[src/rtl/alu_pkg.sv]
// alu_pkg
// Shared constants for the pipelined ALU.
//   OP_*  : 2-bit operation encodings on the op port
//   F_*   : bit positions inside the 4-bit flags word {N, Z, V, C}
`timescale 1ns/1ps
package alu_pkg;

  localparam logic [1:0] OP_ADD = 2'b00;
  localparam logic [1:0] OP_SUB = 2'b01;
  localparam logic [1:0] OP_OR  = 2'b10;
  localparam logic [1:0] OP_AND = 2'b11;

  localparam int F_N = 3;
  localparam int F_Z = 2;
  localparam int F_V = 1;
  localparam int F_C = 0;

endpackage

[src/rtl/alu_core.sv]
// alu_core
// Purely combinational ALU datapath shared by the pipeline.
// Ports:
//   a, b    : WIDTH-bit operands
//   op      : operation select (OP_ADD/OP_SUB/OP_OR/OP_AND)
//   cin     : carry-in, used by ADD only
//   result  : WIDTH-bit result
//   flags   : {N, Z, V, C}
`timescale 1ns/1ps
module alu_core #(
  parameter int WIDTH = 8
) (
  input  logic [WIDTH-1:0] a,
  input  logic [WIDTH-1:0] b,
  input  logic [1:0]       op,
  input  logic             cin,
  output logic [WIDTH-1:0] result,
  output logic [3:0]       flags
);
  import alu_pkg::*;

  logic [WIDTH-1:0] b_add;
  logic             carry_in;
  logic [WIDTH:0]   sum;
  logic             c_bit;
  logic             v_bit;

  // SUB reuses the adder as a + ~b + 1, so the caller's cin never reaches it.
  always_comb begin
    b_add    = b;
    carry_in = cin;
    if (op == OP_SUB) begin
      b_add    = ~b;
      carry_in = 1'b1;
    end
    sum = {1'b0, a} + {1'b0, b_add} + {{WIDTH{1'b0}}, carry_in};
  end

  // C on SUB is reported as borrow, the inverse of the raw adder carry.
  // Overflow compares against the effective (possibly inverted) B sign.
  always_comb begin
    result = '0;
    c_bit  = 1'b0;
    v_bit  = 1'b0;
    case (op)
      OP_ADD, OP_SUB: begin
        result = sum[WIDTH-1:0];
        c_bit  = (op == OP_SUB) ? ~sum[WIDTH] : sum[WIDTH];
        v_bit  = (a[WIDTH-1] == b_add[WIDTH-1]) && (sum[WIDTH-1] != a[WIDTH-1]);
      end
      OP_OR:   result = a | b;
      default: result = a & b;
    endcase
    flags      = '0;
    flags[F_N] = result[WIDTH-1];
    flags[F_Z] = (result == '0);
    flags[F_V] = v_bit;
    flags[F_C] = c_bit;
  end

endmodule

[src/rtl/alu_pipe.sv]
// alu_pipe
// Two-stage valid/ready ALU pipeline with an optional accumulator.
// Stage 1 captures the request, stage 2 holds the computed result and flags.
// Ports:
//   clk, rst_n           : clock, asynchronous active-low reset
//   in_valid / in_ready  : request handshake for a, b, op, cin, acc_sel, acc_wr
//   out_valid / out_ready: result handshake for result, flags
//   acc                  : current accumulator value (0 when ACC_EN = 0)
`timescale 1ns/1ps
module alu_pipe #(
  parameter int WIDTH  = 8,
  parameter int ACC_EN = 1
) (
  input  logic             clk,
  input  logic             rst_n,
  input  logic             in_valid,
  output logic             in_ready,
  input  logic [WIDTH-1:0] a,
  input  logic [WIDTH-1:0] b,
  input  logic [1:0]       op,
  input  logic             cin,
  input  logic             acc_sel,
  input  logic             acc_wr,
  output logic             out_valid,
  input  logic             out_ready,
  output logic [WIDTH-1:0] result,
  output logic [3:0]       flags,
  output logic [WIDTH-1:0] acc
);
  import alu_pkg::*;

  localparam bit ACC_ON = (ACC_EN != 0);

  logic             s1_valid;
  logic [WIDTH-1:0] s1_a;
  logic [WIDTH-1:0] s1_b;
  logic [1:0]       s1_op;
  logic             s1_cin;
  logic             s1_acc_sel;
  logic             s1_acc_wr;

  logic             s2_valid;
  logic [WIDTH-1:0] s2_result;
  logic [3:0]       s2_flags;
  logic [WIDTH-1:0] acc_q;

  logic             advance;
  logic [WIDTH-1:0] b_eff;
  logic [WIDTH-1:0] core_result;
  logic [3:0]       core_flags;

  // Stage 1 may hand over whenever stage 2 is empty or draining this cycle,
  // and can refill on that same edge, giving one result per cycle.
  assign advance  = s1_valid && (!s2_valid || out_ready);
  assign in_ready = !s1_valid || advance;

  // The accumulator is sampled at the advance edge, so a request that
  // follows an accumulating one sees its write.
  assign b_eff = (ACC_ON && s1_acc_sel) ? acc_q : s1_b;

  alu_core #(.WIDTH(WIDTH)) u_core (
    .a      (s1_a),
    .b      (b_eff),
    .op     (s1_op),
    .cin    (s1_cin),
    .result (core_result),
    .flags  (core_flags)
  );

  always_ff @(posedge clk or negedge rst_n) begin
    if (!rst_n) begin
      s1_valid   <= 1'b0;
      s1_a       <= '0;
      s1_b       <= '0;
      s1_op      <= OP_ADD;
      s1_cin     <= 1'b0;
      s1_acc_sel <= 1'b0;
      s1_acc_wr  <= 1'b0;
    end else if (in_valid && in_ready) begin
      s1_valid   <= 1'b1;
      s1_a       <= a;
      s1_b       <= b;
      s1_op      <= op;
      s1_cin     <= cin;
      s1_acc_sel <= acc_sel;
      s1_acc_wr  <= acc_wr;
    end else if (advance) begin
      s1_valid   <= 1'b0;
    end
  end

  // Stage 2 and the accumulator move only on advance so they stall together.
  always_ff @(posedge clk or negedge rst_n) begin
    if (!rst_n) begin
      s2_valid  <= 1'b0;
      s2_result <= '0;
      s2_flags  <= '0;
      acc_q     <= '0;
    end else if (advance) begin
      s2_valid  <= 1'b1;
      s2_result <= core_result;
      s2_flags  <= core_flags;
      if (ACC_ON && s1_acc_wr) begin
        acc_q <= core_result;
      end
    end else if (out_ready) begin
      s2_valid  <= 1'b0;
    end
  end

  assign out_valid = s2_valid;
  assign result    = s2_result;
  assign flags     = s2_flags;
  assign acc       = ACC_ON ? acc_q : '0;

endmodule

[config.mk]
export PLATFORM = asap7
export DESIGN_NAME = alu_pipe
export DESIGN_NICKNAME = d
export VERILOG_FILES = /design/src/rtl/alu_pkg.sv /design/src/rtl/alu_core.sv /design/src/rtl/alu_pipe.sv
export SDC_FILE = /design/constraint.sdc
export NUM_CORES = 1
export LEC_CHECK = 0
export BUFFER_PORTS_ARGS = -buffer_cell BUFx2_ASAP7_75t_R
export CORE_UTILIZATION = 53
export CORNER = TC
export CTS_BUF_LIST = BUFx4_ASAP7_75t_R BUFx8_ASAP7_75t_R
export CTS_CLUSTER_SIZE = 25
export DETAILED_ROUTE_END_ITERATION = 6
export PLACE_DENSITY = 0.78
export RECOVER_POWER = 25
export SLEW_MARGIN = 20
export SYNTH_ARGS = -nofsm -noshare
export SYNTH_HDL_FRONTEND = slang
export SYNTH_SLANG_ARGS = --single-unit
[constraint.sdc]
# times in ps, capacitances in fF
create_clock -name clk -period 1620 [get_ports clk]
set_input_delay 81 -clock clk [delete_from_list [all_inputs] [get_ports clk]]
set_output_delay 81 -clock clk [all_outputs]
set_load 0.5 [all_outputs]
[asap7_excerpts/config.mk]
# Some lines of asap7/config.mk
# A value set with ?= is a default, which the design's own settings replace.
export DONT_USE_CELLS          = *x1p*_ASAP7* *xp*_ASAP7*
export DONT_USE_CELLS          += SDF* ICG*
export IO_PLACER_H             ?= M4
export IO_PLACER_V             ?= M5
export MIN_ROUTING_LAYER       ?= M2
export MIN_CLK_ROUTING_LAYER   ?= M4
export MAX_ROUTING_LAYER       ?= M7
[asap7_excerpts/tech.lef]
# Some lines of asap7/lef/asap7_tech_1x_201209.lef
LAYER M1
  TYPE ROUTING ;
  DIRECTION VERTICAL ;
  PITCH 0.036 ;
  WIDTH 0.018 ;
END M1
LAYER M2
  TYPE ROUTING ;
  DIRECTION HORIZONTAL ;
  WIDTH 0.018 ;
  PITCH 0.045 0.036 ;
END M2
LAYER M3
  TYPE ROUTING ;
  DIRECTION VERTICAL ;
  PITCH 0.036 ;
  WIDTH 0.018 ;
END M3
LAYER M4
  TYPE ROUTING ;
  DIRECTION HORIZONTAL ;
  PITCH 0.048 ;
  WIDTH 0.024 ;
END M4
LAYER M5
  TYPE ROUTING ;
  DIRECTION VERTICAL ;
  PITCH 0.048 ;
  WIDTH 0.024 ;
END M5
LAYER M6
  TYPE ROUTING ;
  DIRECTION HORIZONTAL ;
  PITCH 0.064 ;
  WIDTH 0.032 ;
END M6
LAYER M7
  TYPE ROUTING ;
  DIRECTION VERTICAL ;
  PITCH 0.064 ;
  WIDTH 0.032 ;
  TYPE ROUTING ;
  DIRECTION VERTICAL ;
END M7
# Some lines of asap7/lef/asap7sc7p5t_28_R_1x_220121a.lef
SITE asap7sc7p5t
  CLASS CORE ;
  SIZE 0.054 BY 0.270 ;
END asap7sc7p5t
[asap7_excerpts/setRC.tcl]
# Some lines of asap7/setRC.tcl
# kohm/um and fF/um, for estimates until the routed wires are extracted.
set_layer_rc -layer M2 -resistance 4.62311E-02 -capacitance 1.84542E-01
set_layer_rc -layer M3 -resistance 3.63251E-02 -capacitance 1.53955E-01
set_layer_rc -layer M4 -resistance 2.03083E-02 -capacitance 1.89434E-01
set_layer_rc -layer M5 -resistance 1.93005E-02 -capacitance 1.71593E-01
set_layer_rc -layer M6 -resistance 1.18619E-02 -capacitance 1.76146E-01
set_layer_rc -layer M7 -resistance 1.25311E-02 -capacitance 1.47030E-01
set_wire_rc -signal -resistance 3.23151E-02 -capacitance 1.73323E-01
set_wire_rc -clock -resistance 5.13971E-02 -capacitance 1.44549E-01
[asap7_excerpts/cells.lib]
/* Parts of the Liberty data used for synthesis and timing (excerpt, values as in the source).
   Cells: for some kinds of gate, the type with the most total area after synthesis of the first
   run. It also covers part of the worst setup path after synthesis of the first run. Delay tables
   are given for some arcs of that path, cut to the rows and columns near its slews and loads. Where
   several tables fit an arc's edges, the slowest sets its delay; tables that set no delay on this
   path are left out. Units and nominal conditions, the same in each file, are given once. Other
   cells, attributes and tables are omitted. */
/* asap7/lib/NLDM/asap7sc7p5t_AO_RVT_TT_nldm_211120.lib.gz */
library (asap7sc7p5t_AO_RVT_TT_nldm_211120) {
  delay_model : table_lookup;
  capacitive_load_unit (1,ff);
  leakage_power_unit : "1pW";
  time_unit : "1ps";
  voltage_unit : "1V";
  input_threshold_pct_fall : 50;
  input_threshold_pct_rise : 50;
  nom_temperature : 25;
  nom_voltage : 0.7;
  output_threshold_pct_fall : 50;
  output_threshold_pct_rise : 50;
  slew_lower_threshold_pct_fall : 10;
  slew_lower_threshold_pct_rise : 10;
  slew_upper_threshold_pct_fall : 90;
  slew_upper_threshold_pct_rise : 90;
  operating_conditions (PVT_0P7V_25C) {
    process : 1;
    temperature : 25;
    voltage : 0.7;
  }
  lu_table_template (delay_template_7x7_x1) {
    variable_1 : input_net_transition;
    variable_2 : total_output_net_capacitance;
  }
  cell (AO21x1_ASAP7_75t_R) {
    area : 0.08748;
    leakage_power () {
      value : 121.333;
    }
    pin (Y) {
      direction : output;
      function : "(A1 * A2) + (B)";
    }
    pin (A1) {
      direction : input;
      capacitance : 0.556025;
    }
    pin (A2) {
      direction : input;
      capacitance : 0.57002;
    }
    pin (B) {
      direction : input;
      capacitance : 0.570737;
    }
  }
  cell (AOI211x1_ASAP7_75t_R) {
    area : 0.17496;
    pin (Y) {
      direction : output;
      function : "(!A1 * !B * !C) + (!A2 * !B * !C)";
      timing () {
        related_pin : "A1";
        timing_sense : negative_unate;
        timing_type : combinational;
        cell_rise (delay_template_7x7_x1) {
          index_1 ("10, 20, 40");
          index_2 ("0.72, 1.44, 2.88");
          values ( \
            "14.5881, 18.7957, 27.1566", \
            "16.7554, 21.014, 29.3844", \
            "19.8309, 24.6041, 33.4553" \
          );
        }
      }
    }
    pin (A1) {
      direction : input;
      capacitance : 0.821352;
    }
    pin (A2) {
      direction : input;
      capacitance : 0.905058;
    }
    pin (B) {
      direction : input;
      capacitance : 0.880672;
    }
    pin (C) {
      direction : input;
      capacitance : 0.96419;
    }
  }
}
/* asap7/lib/NLDM/asap7sc7p5t_INVBUF_RVT_TT_nldm_220122.lib.gz */
library (asap7sc7p5t_INVBUF_RVT_TT_nldm_211120) {
  lu_table_template (delay_template_7x7_x1) {
    variable_1 : input_net_transition;
    variable_2 : total_output_net_capacitance;
  }
  cell (BUFx2_ASAP7_75t_R) {
    area : 0.0729;
    pin (Y) {
      direction : output;
      function : "A";
      timing () {
        related_pin : "A";
        timing_sense : positive_unate;
        timing_type : combinational;
        cell_rise (delay_template_7x7_x1) {
          index_1 ("5, 10, 20");
          index_2 ("5.76, 11.52, 23.04");
          values ( \
            "26.5415, 38.1179, 60.9729", \
            "28.3809, 39.8884, 62.7182", \
            "31.5351, 43.0399, 65.9169" \
          );
        }
      }
    }
    pin (A) {
      direction : input;
      capacitance : 0.534279;
    }
  }
  cell (INVx2_ASAP7_75t_R) {
    area : 0.05832;
    pin (Y) {
      direction : output;
      function : "!A";
      timing () {
        related_pin : "A";
        timing_sense : negative_unate;
        timing_type : combinational;
        cell_rise (delay_template_7x7_x1) {
          index_1 ("10, 20, 40");
          index_2 ("1.44, 2.88, 5.76");
          values ( \
            "8.27935, 11.1874, 16.9408", \
            "11.0707, 14.8192, 20.7805", \
            "14.8689, 20.0835, 27.8112" \
          );
        }
      }
    }
    pin (A) {
      direction : input;
      capacitance : 1.19281;
    }
  }
}
/* asap7/lib/NLDM/asap7sc7p5t_OA_RVT_TT_nldm_211120.lib.gz */
library (asap7sc7p5t_OA_RVT_TT_nldm_211120) {
  lu_table_template (delay_template_7x7_x1) {
    variable_1 : input_net_transition;
    variable_2 : total_output_net_capacitance;
  }
  cell (OA211x2_ASAP7_75t_R) {
    area : 0.11664;
    pin (Y) {
      direction : output;
      function : "(A1 * B * C) + (A2 * B * C)";
      timing () {
        related_pin : "B";
        timing_sense : positive_unate;
        timing_type : combinational;
        when : "(A1 * A2 * C)";
        cell_fall (delay_template_7x7_x1) {
          index_1 ("5, 10, 20, 40");
          index_2 ("1.44, 2.88, 5.76");
          values ( \
            "35.09, 39.0991, 45.5272", \
            "36.8354, 40.8781, 47.2683", \
            "40.1358, 44.159, 50.5925", \
            "47.7278, 51.6978, 58.1822" \
          );
        }
      }
    }
    pin (A1) {
      direction : input;
      capacitance : 0.488092;
    }
    pin (A2) {
      direction : input;
      capacitance : 0.516908;
    }
    pin (B) {
      direction : input;
      capacitance : 0.393812;
    }
    pin (C) {
      direction : input;
      capacitance : 0.404454;
    }
  }
}
/* asap7/lib/NLDM/asap7sc7p5t_SEQ_RVT_TT_nldm_220123.lib */
library (asap7sc7p5t_SEQ_RVT_TT_nldm_220123) {
  cell (DFFASRHQNx1_ASAP7_75t_R) {
    area : 0.37908;
    leakage_power () {
      value : 288.555;
    }
    pin (QN) {
      direction : output;
      function : "IQN";
    }
    pin (CLK) {
      direction : input;
      capacitance : 0.462899;
    }
    pin (D) {
      direction : input;
      capacitance : 0.561679;
    }
    pin (RESETN) {
      direction : input;
      capacitance : 0.73979;
    }
    pin (SETN) {
      direction : input;
      capacitance : 1.07945;
    }
    ff (IQN,IQNN) {
      clear : "!SETN";
      clocked_on : "CLK";
      next_state : "!D";
      preset : "!RESETN";
    }
  }
}
/* asap7/lib/NLDM/asap7sc7p5t_SIMPLE_RVT_TT_nldm_211120.lib.gz */
library (asap7sc7p5t_SIMPLE_RVT_TT_nldm_211120) {
  lu_table_template (delay_template_7x7_x1) {
    variable_1 : input_net_transition;
    variable_2 : total_output_net_capacitance;
  }
  cell (AND2x4_ASAP7_75t_R) {
    area : 0.1458;
    pin (Y) {
      direction : output;
      function : "(A * B)";
      timing () {
        related_pin : "A";
        timing_sense : positive_unate;
        timing_type : combinational;
        cell_rise (delay_template_7x7_x1) {
          index_1 ("10, 20");
          index_2 ("2.88, 5.76, 11.52");
          values ( \
            "20.2724, 23.8726, 30.1487", \
            "22.5396, 26.1256, 32.4097" \
          );
        }
      }
    }
    pin (A) {
      direction : input;
      capacitance : 1.02282;
    }
    pin (B) {
      direction : input;
      capacitance : 0.986417;
    }
  }
  cell (NOR2x1_ASAP7_75t_R) {
    area : 0.08748;
    leakage_power () {
      value : 82.0628;
    }
    pin (Y) {
      direction : output;
      function : "(!A * !B)";
    }
    pin (A) {
      direction : input;
      capacitance : 1.00136;
    }
    pin (B) {
      direction : input;
      capacitance : 1.01718;
    }
  }
  cell (OR5x1_ASAP7_75t_R) {
    area : 0.11664;
    pin (Y) {
      direction : output;
      function : "(A) + (B) + (C) + (D) + (E)";
      timing () {
        related_pin : "D";
        timing_sense : positive_unate;
        timing_type : combinational;
        cell_rise (delay_template_7x7_x1) {
          index_1 ("5, 10, 20");
          index_2 ("2.88, 5.76, 11.52");
          values ( \
            "28.1979, 39.8212, 62.7061", \
            "29.8556, 41.4814, 64.3629", \
            "33.3466, 44.9717, 67.8689" \
          );
        }
      }
    }
    pin (A) {
      direction : input;
      capacitance : 0.516661;
    }
    pin (B) {
      direction : input;
      capacitance : 0.469667;
    }
    pin (C) {
      direction : input;
      capacitance : 0.468006;
    }
    pin (D) {
      direction : input;
      capacitance : 0.468636;
    }
    pin (E) {
      direction : input;
      capacitance : 0.505944;
    }
  }
  cell (XNOR2x2_ASAP7_75t_R) {
    area : 0.16038;
    pin (Y) {
      direction : output;
      function : "(A * B) + (!A * !B)";
      timing () {
        related_pin : "A";
        timing_sense : negative_unate;
        timing_type : combinational;
        when : "!B";
        cell_fall (delay_template_7x7_x1) {
          index_1 ("20, 40, 80");
          index_2 ("1.44, 2.88");
          values ( \
            "38.5392, 42.1549", \
            "43.2003, 46.8208", \
            "49.7252, 53.332" \
          );
        }
      }
    }
    pin (A) {
      direction : input;
      capacitance : 0.972655;
    }
    pin (B) {
      direction : input;
      capacitance : 0.940348;
    }
  }
}
* After elaboration in Yosys (flattened, before gate mapping)
Cells that the tools add are included.
** Cells by class
- Equal/unequal tests :: 4
- Bitwise logic cells :: 4
- Multiplexer cells :: 11
- Reductions and logical operators :: 13
- Add/subtract/negate cells :: 2
** Operators by type and width (number)
- $mux W8 :: 2
- $pmux W8 S2 :: 1
- $add A8 B8 Y9 :: 1
- $add A9 B1 Y9 :: 1
- $and A8 B8 Y8 :: 1
- $logic_not A8 Y1 :: 1
- $mux W1 :: 8
- $not A8 Y8 :: 1
- $or A8 B8 Y8 :: 1
- $reduce_bool A2 Y1 :: 2
- $logic_and A1 B1 Y1 :: 3
- $eq A2 B1 Y1 const B :: 1
- $eq A2 B2 Y1 const B :: 1
- $logic_not A1 Y1 :: 2
- $logic_not A2 Y1 :: 1
- $logic_or A1 B1 Y1 :: 2
- $reduce_and A2 Y1 :: 1
- $reduce_or A2 Y1 :: 1
- $eq A1 B1 Y1 :: 1
- $ne A1 B1 Y1 :: 1
- $not A1 Y1 :: 1
** Word-level totals
- Logic and storage cells :: 45
- Output and inout bits :: 22
- Input bits :: 25
- Register bits after elaboration :: 43

* Logic depth before layout (Yosys ltp)
Gate-level depths: netlist of the first run.
- Word-level depth :: 8
- Mapped depth :: 17
- Gate-level depth less buffers :: 14

* Cells and area by module
Synthesis of the first run repeated with hierarchy kept, for this count alone.
** Unflattened totals
- Cells, all modules :: 413
- Area total of the unflattened synthesis :: 51.234 sq um
** By module, submodules not included
- alu_pipe :: sequential area each 16.300 sq um, cells an instance 195, times used 1, area each 28.912 sq um
- alu_core :: sequential area each 0.000 sq um, cells an instance 218, times used 1, area each 22.322 sq um

* Worst setup path before layout of the first run
Ideal clock, no wire load.
- Path kind :: register to register
- Start :: register s1_op[0]
- End :: register s2_flags[2], in the netlist flags[2]
- Stages on the path, launching flop included :: 17
- Path buffers :: 2
- Period minus slack after synthesis :: 533.8 ps
- Setup slack :: 1086.2 ps
- Required time :: 1611.5 ps
- Arrival time :: 525.2 ps
- Library setup time :: 8.5 ps
- Cell sequence :: DFFASRHQNx1 BUFx3 INVx2 AND2x4 BUFx2 XNOR2x2 FAx1 INVx1 FAx1 INVx1 AOI211x1 OR5x1 OAI21x1 OA211x2 OR3x1 OR5x1 OA211x2
** Between the ends
- Cells in the longest elaborated chain, start to end :: 6
- Elaborated cells on any way between the ends :: 10
- Those cells by class :: add/sub: 2; eq/ne: 2; mux: 3; reduce/logical: 3
** Ends and longest elaborated chain
- start, declared :: line alu_pipe.sv:37 : logic [1:0] s1_op;
- start signal, assigned :: line alu_pipe.sv:83 : s1_op <= op;
- $eq A2 B1 Y1 :: line alu_core.sv:32, alu_core.sv:45
- $mux W8 :: line alu_core.sv:32 : if (op == OP_SUB) begin
- $add A8 B8 Y9 :: line alu_core.sv:36 : sum = {1'b0, a} + {1'b0, b_add} + {{WIDTH{1'b0}}, carry_in};
- $add A9 B1 Y9 :: line alu_core.sv:36
- $pmux W8 S2 (*) :: line alu_core.sv:45 : case (op)
- $logic_not A8 Y1 (*) :: line alu_core.sv:56 : flags[F_Z] = (result == '0);
- end signal, assigned :: line alu_pipe.sv:102 : s2_flags <= core_flags;
- end, declared :: line alu_pipe.sv:44 : logic [3:0] s2_flags;
Every way passes the cells marked *; elsewhere a longest branch is shown, timed or not.
A chain may end at the register's enable or synchronous reset.

* Worst setup path in the final report of the first run
- Start :: register s1_op[1]
- End :: register s2_flags[2], in the netlist flags[2]
Same word-level chain as after synthesis.

* Cells and area after synthesis of the first run, for the excerpt's cell types
** Cells by type
- DFFASRHQNx1 :: number 42, area of all instances 15.921 sq um
- AO21x1 :: number 36, area of all instances 3.149 sq um
- NOR2x1 :: number 31, area of all instances 2.712 sq um
- XNOR2x2 :: number 11, area of all instances 1.764 sq um
- BUFx2 :: number 16, area of all instances 1.166 sq um
- OA211x2 :: number 7, area of all instances 0.816 sq um
- AOI211x1 :: number 2, area of all instances 0.350 sq um
- AND2x4 :: number 2, area of all instances 0.292 sq um
- OR5x1 :: number 2, area of all instances 0.233 sq um
- INVx2 :: number 1, area of all instances 0.058 sq um
- other types (34) :: number 199, area of all instances 19.843 sq um
- all cells :: number 349, area of all instances 46.306 sq um

* Slew, load and delay along the worst setup path after synthesis of the first run
Ideal clock, no wire load.
** Start of the path
- Path kind :: register to register
- Clock arrival at the launching flip-flop :: 0.0 ps
** Arcs
- DFFASRHQNx1 :: pins CLK -> QN, edge in and out rise -> fall, slew at the input 0.0 ps, load capacitance 0.63 fF, cell delay 49.9 ps, output arrival 49.9 ps
- BUFx3 :: pins A -> Y, edge in and out fall -> fall, slew at the input 20.4 ps, load capacitance 5.45 fF, cell delay 27.7 ps, output arrival 77.6 ps
- INVx2 :: pins A -> Y, edge in and out fall -> rise, slew at the input 16.9 ps, load capacitance 2.22 fF, cell delay 12.1 ps, output arrival 89.7 ps
- AND2x4 :: pins A -> Y, edge in and out rise -> rise, slew at the input 14.0 ps, load capacitance 5.99 fF, cell delay 25.0 ps, output arrival 114.7 ps
- BUFx2 :: pins A -> Y, edge in and out rise -> rise, slew at the input 19.2 ps, load capacitance 7.41 fF, cell delay 34.6 ps, output arrival 149.3 ps
- XNOR2x2 :: pins A -> Y, edge in and out rise -> fall, slew at the input 36.1 ps, load capacitance 2.00 fF, cell delay 43.7 ps, output arrival 192.9 ps
- FAx1 :: pins B -> CON, edge in and out fall -> rise, slew at the input 14.0 ps, load capacitance 2.63 fF, cell delay 38.6 ps, output arrival 231.5 ps
- INVx1 :: pins A -> Y, edge in and out rise -> fall, slew at the input 65.0 ps, load capacitance 1.49 fF, cell delay 21.8 ps, output arrival 253.3 ps
- FAx1 :: pins CI -> CON, edge in and out fall -> rise, slew at the input 24.5 ps, load capacitance 1.59 fF, cell delay 31.6 ps, output arrival 285.0 ps
- INVx1 :: pins A -> Y, edge in and out rise -> fall, slew at the input 49.3 ps, load capacitance 1.79 fF, cell delay 21.0 ps, output arrival 306.0 ps
- AOI211x1 :: pins A1 -> Y, edge in and out fall -> rise, slew at the input 23.4 ps, load capacitance 0.46 fF, cell delay 15.7 ps, output arrival 321.6 ps
- OR5x1 :: pins D -> Y, edge in and out rise -> rise, slew at the input 17.8 ps, load capacitance 3.19 fF, cell delay 33.8 ps, output arrival 355.4 ps
- OAI21x1 :: pins B -> Y, edge in and out rise -> fall, slew at the input 32.2 ps, load capacitance 2.99 fF, cell delay 23.2 ps, output arrival 378.6 ps
- OA211x2 :: pins B -> Y, edge in and out fall -> fall, slew at the input 28.1 ps, load capacitance 0.59 fF, cell delay 40.9 ps, output arrival 419.5 ps
- OR3x1 :: pins A -> Y, edge in and out fall -> fall, slew at the input 12.7 ps, load capacitance 1.83 fF, cell delay 32.7 ps, output arrival 452.2 ps
- OR5x1 :: pins A -> Y, edge in and out fall -> fall, slew at the input 19.3 ps, load capacitance 0.39 fF, cell delay 37.4 ps, output arrival 489.7 ps
- OA211x2 :: pins B -> Y, edge in and out fall -> fall, slew at the input 13.6 ps, load capacitance 0.56 fF, cell delay 35.6 ps, output arrival 525.2 ps
** At the end point
- Arrival time :: 525.2 ps
- Required time :: 1611.5 ps
- Setup slack :: 1086.2 ps

==> results.md, run 1 <==
* Run status: finished, final reports clean
* GRT Util Overall at 0.0845
* Remaining antenna violation count at 0
* Cells after Synth at approximately 350
* Peak supply drop at ~840 uV
* Ys flop type: DFFASRHQNx1
* Die H at 11.3 um
* Routed len/inst at around 1.8 um
* RSZ-0062 raised after global routing: false
* Top-area cell type share of the netlist area at 0.344
* Slew margin rel. at 0.400
* Post-layout util at 0.611
* # clock sinks at 42
* Placed Cells at between 400 and 500
* Syn_area_per_cell at 0.133 sq um
* Clock power frac at 0.110
* Clock latency on the worst-skew pair at slightly below 60 ps
* Vias at 3304
* Family with the most delay on the worst path: simple AND/OR/NAND/NOR gates
* Top post-synthesis cells by area: DFFASRHQNx1 34%, AO21x1 6.8%, NOR2x1 5.9%
* Leakage at ~33 nW
* Rows at 34
* TNS Setup at 0 ps
* Fill count at just under 500
* Setup CP Type: flop to flop
* Die area at around 130 sq um
* Min Hold Slack at 32.7 ps
* Area after DPL at just over 50 sq um
* Sequential fraction of the synthesis area at 0.344
* Setup ws final at approximately 1000 ps
* H-tree Lvls at 2
* DRC viols at 0
* Via/cell ratio at between 6 and 7
* Int Pwr at roughly 0.093 mW
* Top-count cell post-synth: DFFASRHQNx1
* Comb pwr share at 0.592
* Commonest cells in the netlist: 42 x DFFASRHQNx1, 36 x AO21x1, 36 x INVx1
* Min-Delay Path Class: primary input to flop
* PwrDens at between 3000 and 4000 nW/um^2
* Hold Buf Count CTS at 0
* Arr. time, crit path at between 600 and 700 ps
* WL final at around 860 um
* CP max-delay cell: DFFASRHQNx1
* #FFs+latches synth at between 40 and 50
* FFs w/ async S/R, synth at 1.00
* Clock buffer depth at 2
* Share of layout cells above drive strength 1 at 0.330
* # diodes at 0
* Final Critical Period at 608 ps
* Vias in the first global route at about 3000
* CTS tree: done
* Initial DRC count at between 70 and 80
* Net count, final at 447
* P_sw at 0.0669 mW
* Synth unique cells at 44
* Placer Congestion at roughly 0.56
* Design area at 52.1 sq um
* First-pass GRT wire length at roughly 1400 um
* Die Wd at between 10 and 15 um
* Number of non-filler instances in the completed layout at between 400 and 500
* Detailed Place HPWL at roughly 660 um
* Cts bufs inserted at 5
* Final Power at about 0.16 mW
* CP Buf/Inv Count at 2
* Pre-antenna DRT Iters at 4
* Synth area leader: DFFASRHQNx1
* Layout area overhead at 12.6%
* I/O Pins at 47
* Grt ovf at 0
* Slew @ Worst Pin at just under 200 ps
* Setup crit start kind: flop
* Synthesized area at between 40 and 50 sq um
* Yosys warns at 1
* Clk pin slew, worst setup/hold paths at roughly 27 ps
* Max-slew violations at 0
* Switching share of total power at 0.419
* CP required at between 1500 and 2000 ps
* Clock Skews at about 3.8 ps
* Core area at between 80 and 90 sq um
* Post-CTS setup buffer count at 0
* Max Cap Violations at 0
* Post-CTS resize count at 0
* Setup violators final at 0
* Chain of cells forming the critical path: AND2x4 > XNOR2x2 > FAx1 > INVx1 > FAx1 > INVx1 > AOI211x1 > OR5x1 > OAI21x1 > OA211x2 > OR3x1 > OR5x1 > OA211x2
* Hold Fails Final Rpt at 0
* Critical Path End Type: flop
* Highest net fanout along the worst path at 22
* Largest net degree at the start of global routing at between 40 and 50
* Initial core utilization at 0.543
* Port-buffer cells at between 40 and 50
* Dpl ws at 1024 ps
* Max Clk Rate at 1640 MHz
* Seq pwr share at 0.298
* Fin crit share at 0.375
* Slowest cell delay on critical path at about 140 ps
* Root buf cell: BUFx4
[cells by family after synthesis]
group / count (synthesis) / share of synthesized area
other: 1 / 0.000945
XOR/XNOR: 14 / 0.0491
adder cells (fa/ha/maj): 12 / 0.0372
flip-flops: 42 / 0.344
AO/OA/AOI/OAI: 97 / 0.236
AND/OR/NAND/NOR: 122 / 0.250
buffers and inverters: 61 / 0.0825
[sequential cells by signal (all words and copies together) (netlist names), 2 cells and up]
signal and flops:
acc 8, result 8, s1_a 8, s1_b 8, flags 3, s1_op 2
[layer usage]
layer	vias up	track usage	wire length, um
M5	2	0.0157	18
M3	168	0.180	448
M6	0	0	2
M2	1817	0.190	313
M7	-	0	0
M4	26	0.0254	77
M1	1291	-	-
[final timing paths]
check / startpoint / endpoint / slack (ps) / cells past startpoint
worst max-delay path: s1_op[1] / flags[2] / 1012 / 13
worst max register to register: s1_op[1] / flags[2] / 1012 / 13
worst min-delay path: out_ready / out_valid / 33 / 2
worst min register to register: result[3] / result[3] / 56 / 1
min in group asynchronous: rst_n / result[4] / 51 / 1
max in group asynchronous: rst_n / s1_a[0] / 1524 / 1
[power by group through the flow]
stage / sequential, mW / combinational (mW) / clock, mW
6_report: 0.0476 / 0.0944 / 0.0175
5_1_grt: 0.0482 / 0.0989 / 0.0187
4_1_cts: 0.0475 / 0.0944 / 0.0177
3_5_place_dp: 0.0483 / 0.0943 / 0
3_3_place_gp: 0.0482 / 0.0930 / 0
2_1_floorplan: 0.0447 / 0.0833 / 0
[area by class of cell]
class,count,area [sq um],area share
well taps,68,1.98,0.0380
inverters,38,1.75,0.0336
repair buffers,46,3.35,0.0643
clock buffers,5,0.510,0.00979
multi-input cells,245,26.5,0.509
clock inverters,3,0.248,0.00476
flip-flops and latches,42,15.9,0.305
tie cells,42,1.84,0.0352
[placed cells by master (no fill, tap or decap), types with 10 or more instances in the layout]
master       instances
AND2x2              21
AND4x1              12
AO21x1              36
BUFx2               46
DFFASRHQNx1         42
INVx1               36
MAJx2               10
NAND2x1             18
NOR2x1              31
OA21x2              20
OR3x1               14
TIEHIx1             42
XNOR2x2             11
Power figures use the tool's default switching activity.
==> run 2, diff against run 1 <==
==> constraint.sdc (replaced) <==
# times in ps, capacitances in fF
create_clock -name clk -period 605 [get_ports clk]
set_input_delay 30.25 -clock clk [delete_from_list [all_inputs] [get_ports clk]]
set_output_delay 30.25 -clock clk [all_outputs]
set_load 0.5 [all_outputs]
==> run 2 against run 1 <==
The run now ends with hold timing unresolved. Critical endpoint unchanged. Maximum frequency up 7.2%. Clock power rose to 2.8 times the previous value. Highest routed layer is now M5. Final cell count up 5.5%. Register-to-register slack worse by 970 ps. Sequential power rose to 2.6 times the previous value. Clock skew up 2.1 ps. Non-clock buffer count up 27. Flip-flop and latch count unchanged. Die area unchanged. Largest power group unchanged. Via count up 4.6%. Setup slack worse by 970 ps.
==> results.md, run 2 (synthesis gave the netlist of run 1 again) <==
* Run status: complete, but fails checks
* Failing checks: hold timing
* Grt ovf at 0 (unchanged)
* DRC viols at 0 (unchanged)
* Die H at 11.3 um (unchanged)
* Remaining antenna violation count at 0 (unchanged)
* Commonest non-fill, non-tap cell in the layout: BUFx2
* CP Buf/Inv Count at 2 (unchanged)
* Peak supply drop at 2190 uV (+160%)
* Family with the most delay on the worst path: simple AND/OR/NAND/NOR gates
* Vias at 3457 (+4.6%)
* Chain of cells forming the critical path: AND2x2 > AO21x1 > XNOR2x2 > FAx1 > INVx1 > FAx1 > INVx1 > AOI211x1 > OR5x1 > OAI21x1 > OA211x2 > OR3x1 > OR5x1 > OA211x2
* Clock latency on the worst-skew pair at 60 ps (+2 ps)
* Layout area overhead at 17.5%
* CP required at 658 ps (-1014 ps)
* Clock buffer depth at 2 (unchanged)
* Highest net fanout along the worst path at 11 (-50%)
* Max-slew violations at 0 (unchanged)
* # clock sinks at 42 (unchanged)
* Area after DPL at 51.6 sq um (+0.51%)
* # diodes at 0 (unchanged)
* CTS tree: done
* Die area at 129 sq um (unchanged)
* Detailed Place HPWL at 667 um (+0.30%)
* Fin crit share at 0.937 (+0.562)
* Min Hold Slack at -3.11 ps (-35.8 ps)
* Largest net degree at the start of global routing at 43 (unchanged)
* Fill count at 457 (-6.2%)
* Slew @ Worst Pin at 192 ps (-0.578 ps)
* Initial DRC count at 55 (-23%)
* GRT Util Overall at 0.0875 (+0.00298)
* Die Wd at 11.3 um (unchanged)
* WL final at 873 um (+1.6%)
* Clock Skews at 5.98 ps (+2.14 ps)
* Setup CP Type: flop to flop
* Max Cap Violations at 0 (unchanged)
* R2R cell count at 14 (+1)
* Setup crit start kind: flop
* Reg2reg end: flags[2]
* RSZ-0062 raised after global routing: false
* Core area at 85.3 sq um (unchanged)
* Share of layout cells above drive strength 1 at 0.371 (+0.0404)
* Port-buffer cells at 46 (unchanged)
* Slew margin rel. at 0.401 (+0.00181)
* Vias in the first global route at 3214 (+4.4%)
* Placer Congestion at 0.588 (+5.1%)
* Clk pin slew, worst setup/hold paths at 31 ps (+4 ps)
* Critical Path End Type: flop
* Arr. time, crit path at 621 ps (-39 ps)
* Max Clk Rate at 1760 MHz (+7.2%)
* First-pass GRT wire length at 1440 um (+2.6%)
* Cts bufs inserted at 5 (unchanged)
* CP max-delay cell: DFFASRHQNx1
* Post-CTS resize count at 0 (unchanged)
* Final Critical Period at 567 ps (-40.9 ps)
* TNS Setup at 0 ps (unchanged)
* Reg-to-Reg Start: s1_acc_sel
* Setup slack, reg-to-reg at 38 ps (-974 ps)
* Routed len/inst at 1.69 um (-3.7%)
* Rows at 34 (unchanged)
* Hold Fails Final Rpt at 8 (+8)
* Post-layout util at 0.638 (+0.0267)
* Design area at 54.4 sq um (+4.4%)
* Slowest cell delay on critical path at 107 ps (-35 ps)
* Most frequent cells in the layout: 70 x BUFx2, 42 x DFFASRHQNx1, 42 x TIEHIx1, 36 x INVx1, 36 x AO21x1
* Final Power at 0.433 mW (+170%)
* Setup violators final at 0 (unchanged)
* Via/cell ratio at 6.70 (-0.84%)
* I/O Pins at 47 (unchanged)
* Min-Delay Path Class: primary input to asynchronous set/reset pin
* Pre-antenna DRT Iters at 4 (unchanged)
* Leakage at 34.8 nW (+6.2%)
* Initial core utilization at 0.543 (unchanged)
* Root buf cell: BUFx4
* Net count, final at 474 (+6.0%)
* PwrDens at 7960 nW/um^2 (+160%)
* H-tree Lvls at 2 (unchanged)
[run 2: changes by cell type in the layout (fill, tap and decap cells not counted), sizes merged]
cell | previous run | this run
INV | 41 | 40
CKINVDC | 0 | 1
BUF | 51 | 78
[run 2: worst max path at each step]
stage          endpoint  cells after the start       start  slack, ps
6_report       flags[2]                     14  s1_acc_sel         38
3_3_place_gp   flags[2]                     14  s1_acc_sel         57
3_5_place_dp   flags[2]                     14  s1_acc_sel         46
2_1_floorplan  flags[2]                     16    s1_op[0]         71
5_1_grt        flags[2]                     14  s1_acc_sel         17
4_1_cts        flags[2]                     14  s1_acc_sel         42
[run 2: stage by stage]
step | hold WS [ps] | cells | setup slack, ps
CTS | 0.496 | 515 | 41.5
global placement | 46.7 | 484 | 57.2
finish | -3.11 | 516 | 37.9
detailed placement | 48.1 | 484 | 46.2
floorplan | 9.09 | 390 | 71.2
global route | 1.07 | 516 | 17.2
[run 2: metal layers]
metal	GRT usage	vias to the layer above	wire [um]
M4	0.0257	29	90
M2	0.193	1875	305
M7	0	-	0
M6	0	0	0
M3	0.183	208	450
M1	-	1345	-
M5	0.0253	0	26
[run 2: layout make-up]
type                    instances  area, sq um  area share
repair buffers                 73         5.37      0.0986
clock inverters                 3        0.510     0.00938
flip-flops and latches         42         15.9       0.293
tie cells                      42         1.84      0.0338
well taps                      68         1.98      0.0365
clock buffers                   5        0.510     0.00938
multi-input cells             245         26.5       0.488
inverters                      38         1.75      0.0322
[run 2: report_power, final]
part	internal [mW]	switching [mW]
clock network	0.0181	0.0313
logic	0.129	0.129
registers	0.105	0.0208
total	0.251	0.181
[run 2: repair_timing]
item                                    CTS  global route
endpoints found under the setup margin    0             0
hold buffers                             23             1
endpoints found under the hold margin    22             1
setup buffers                             0             0
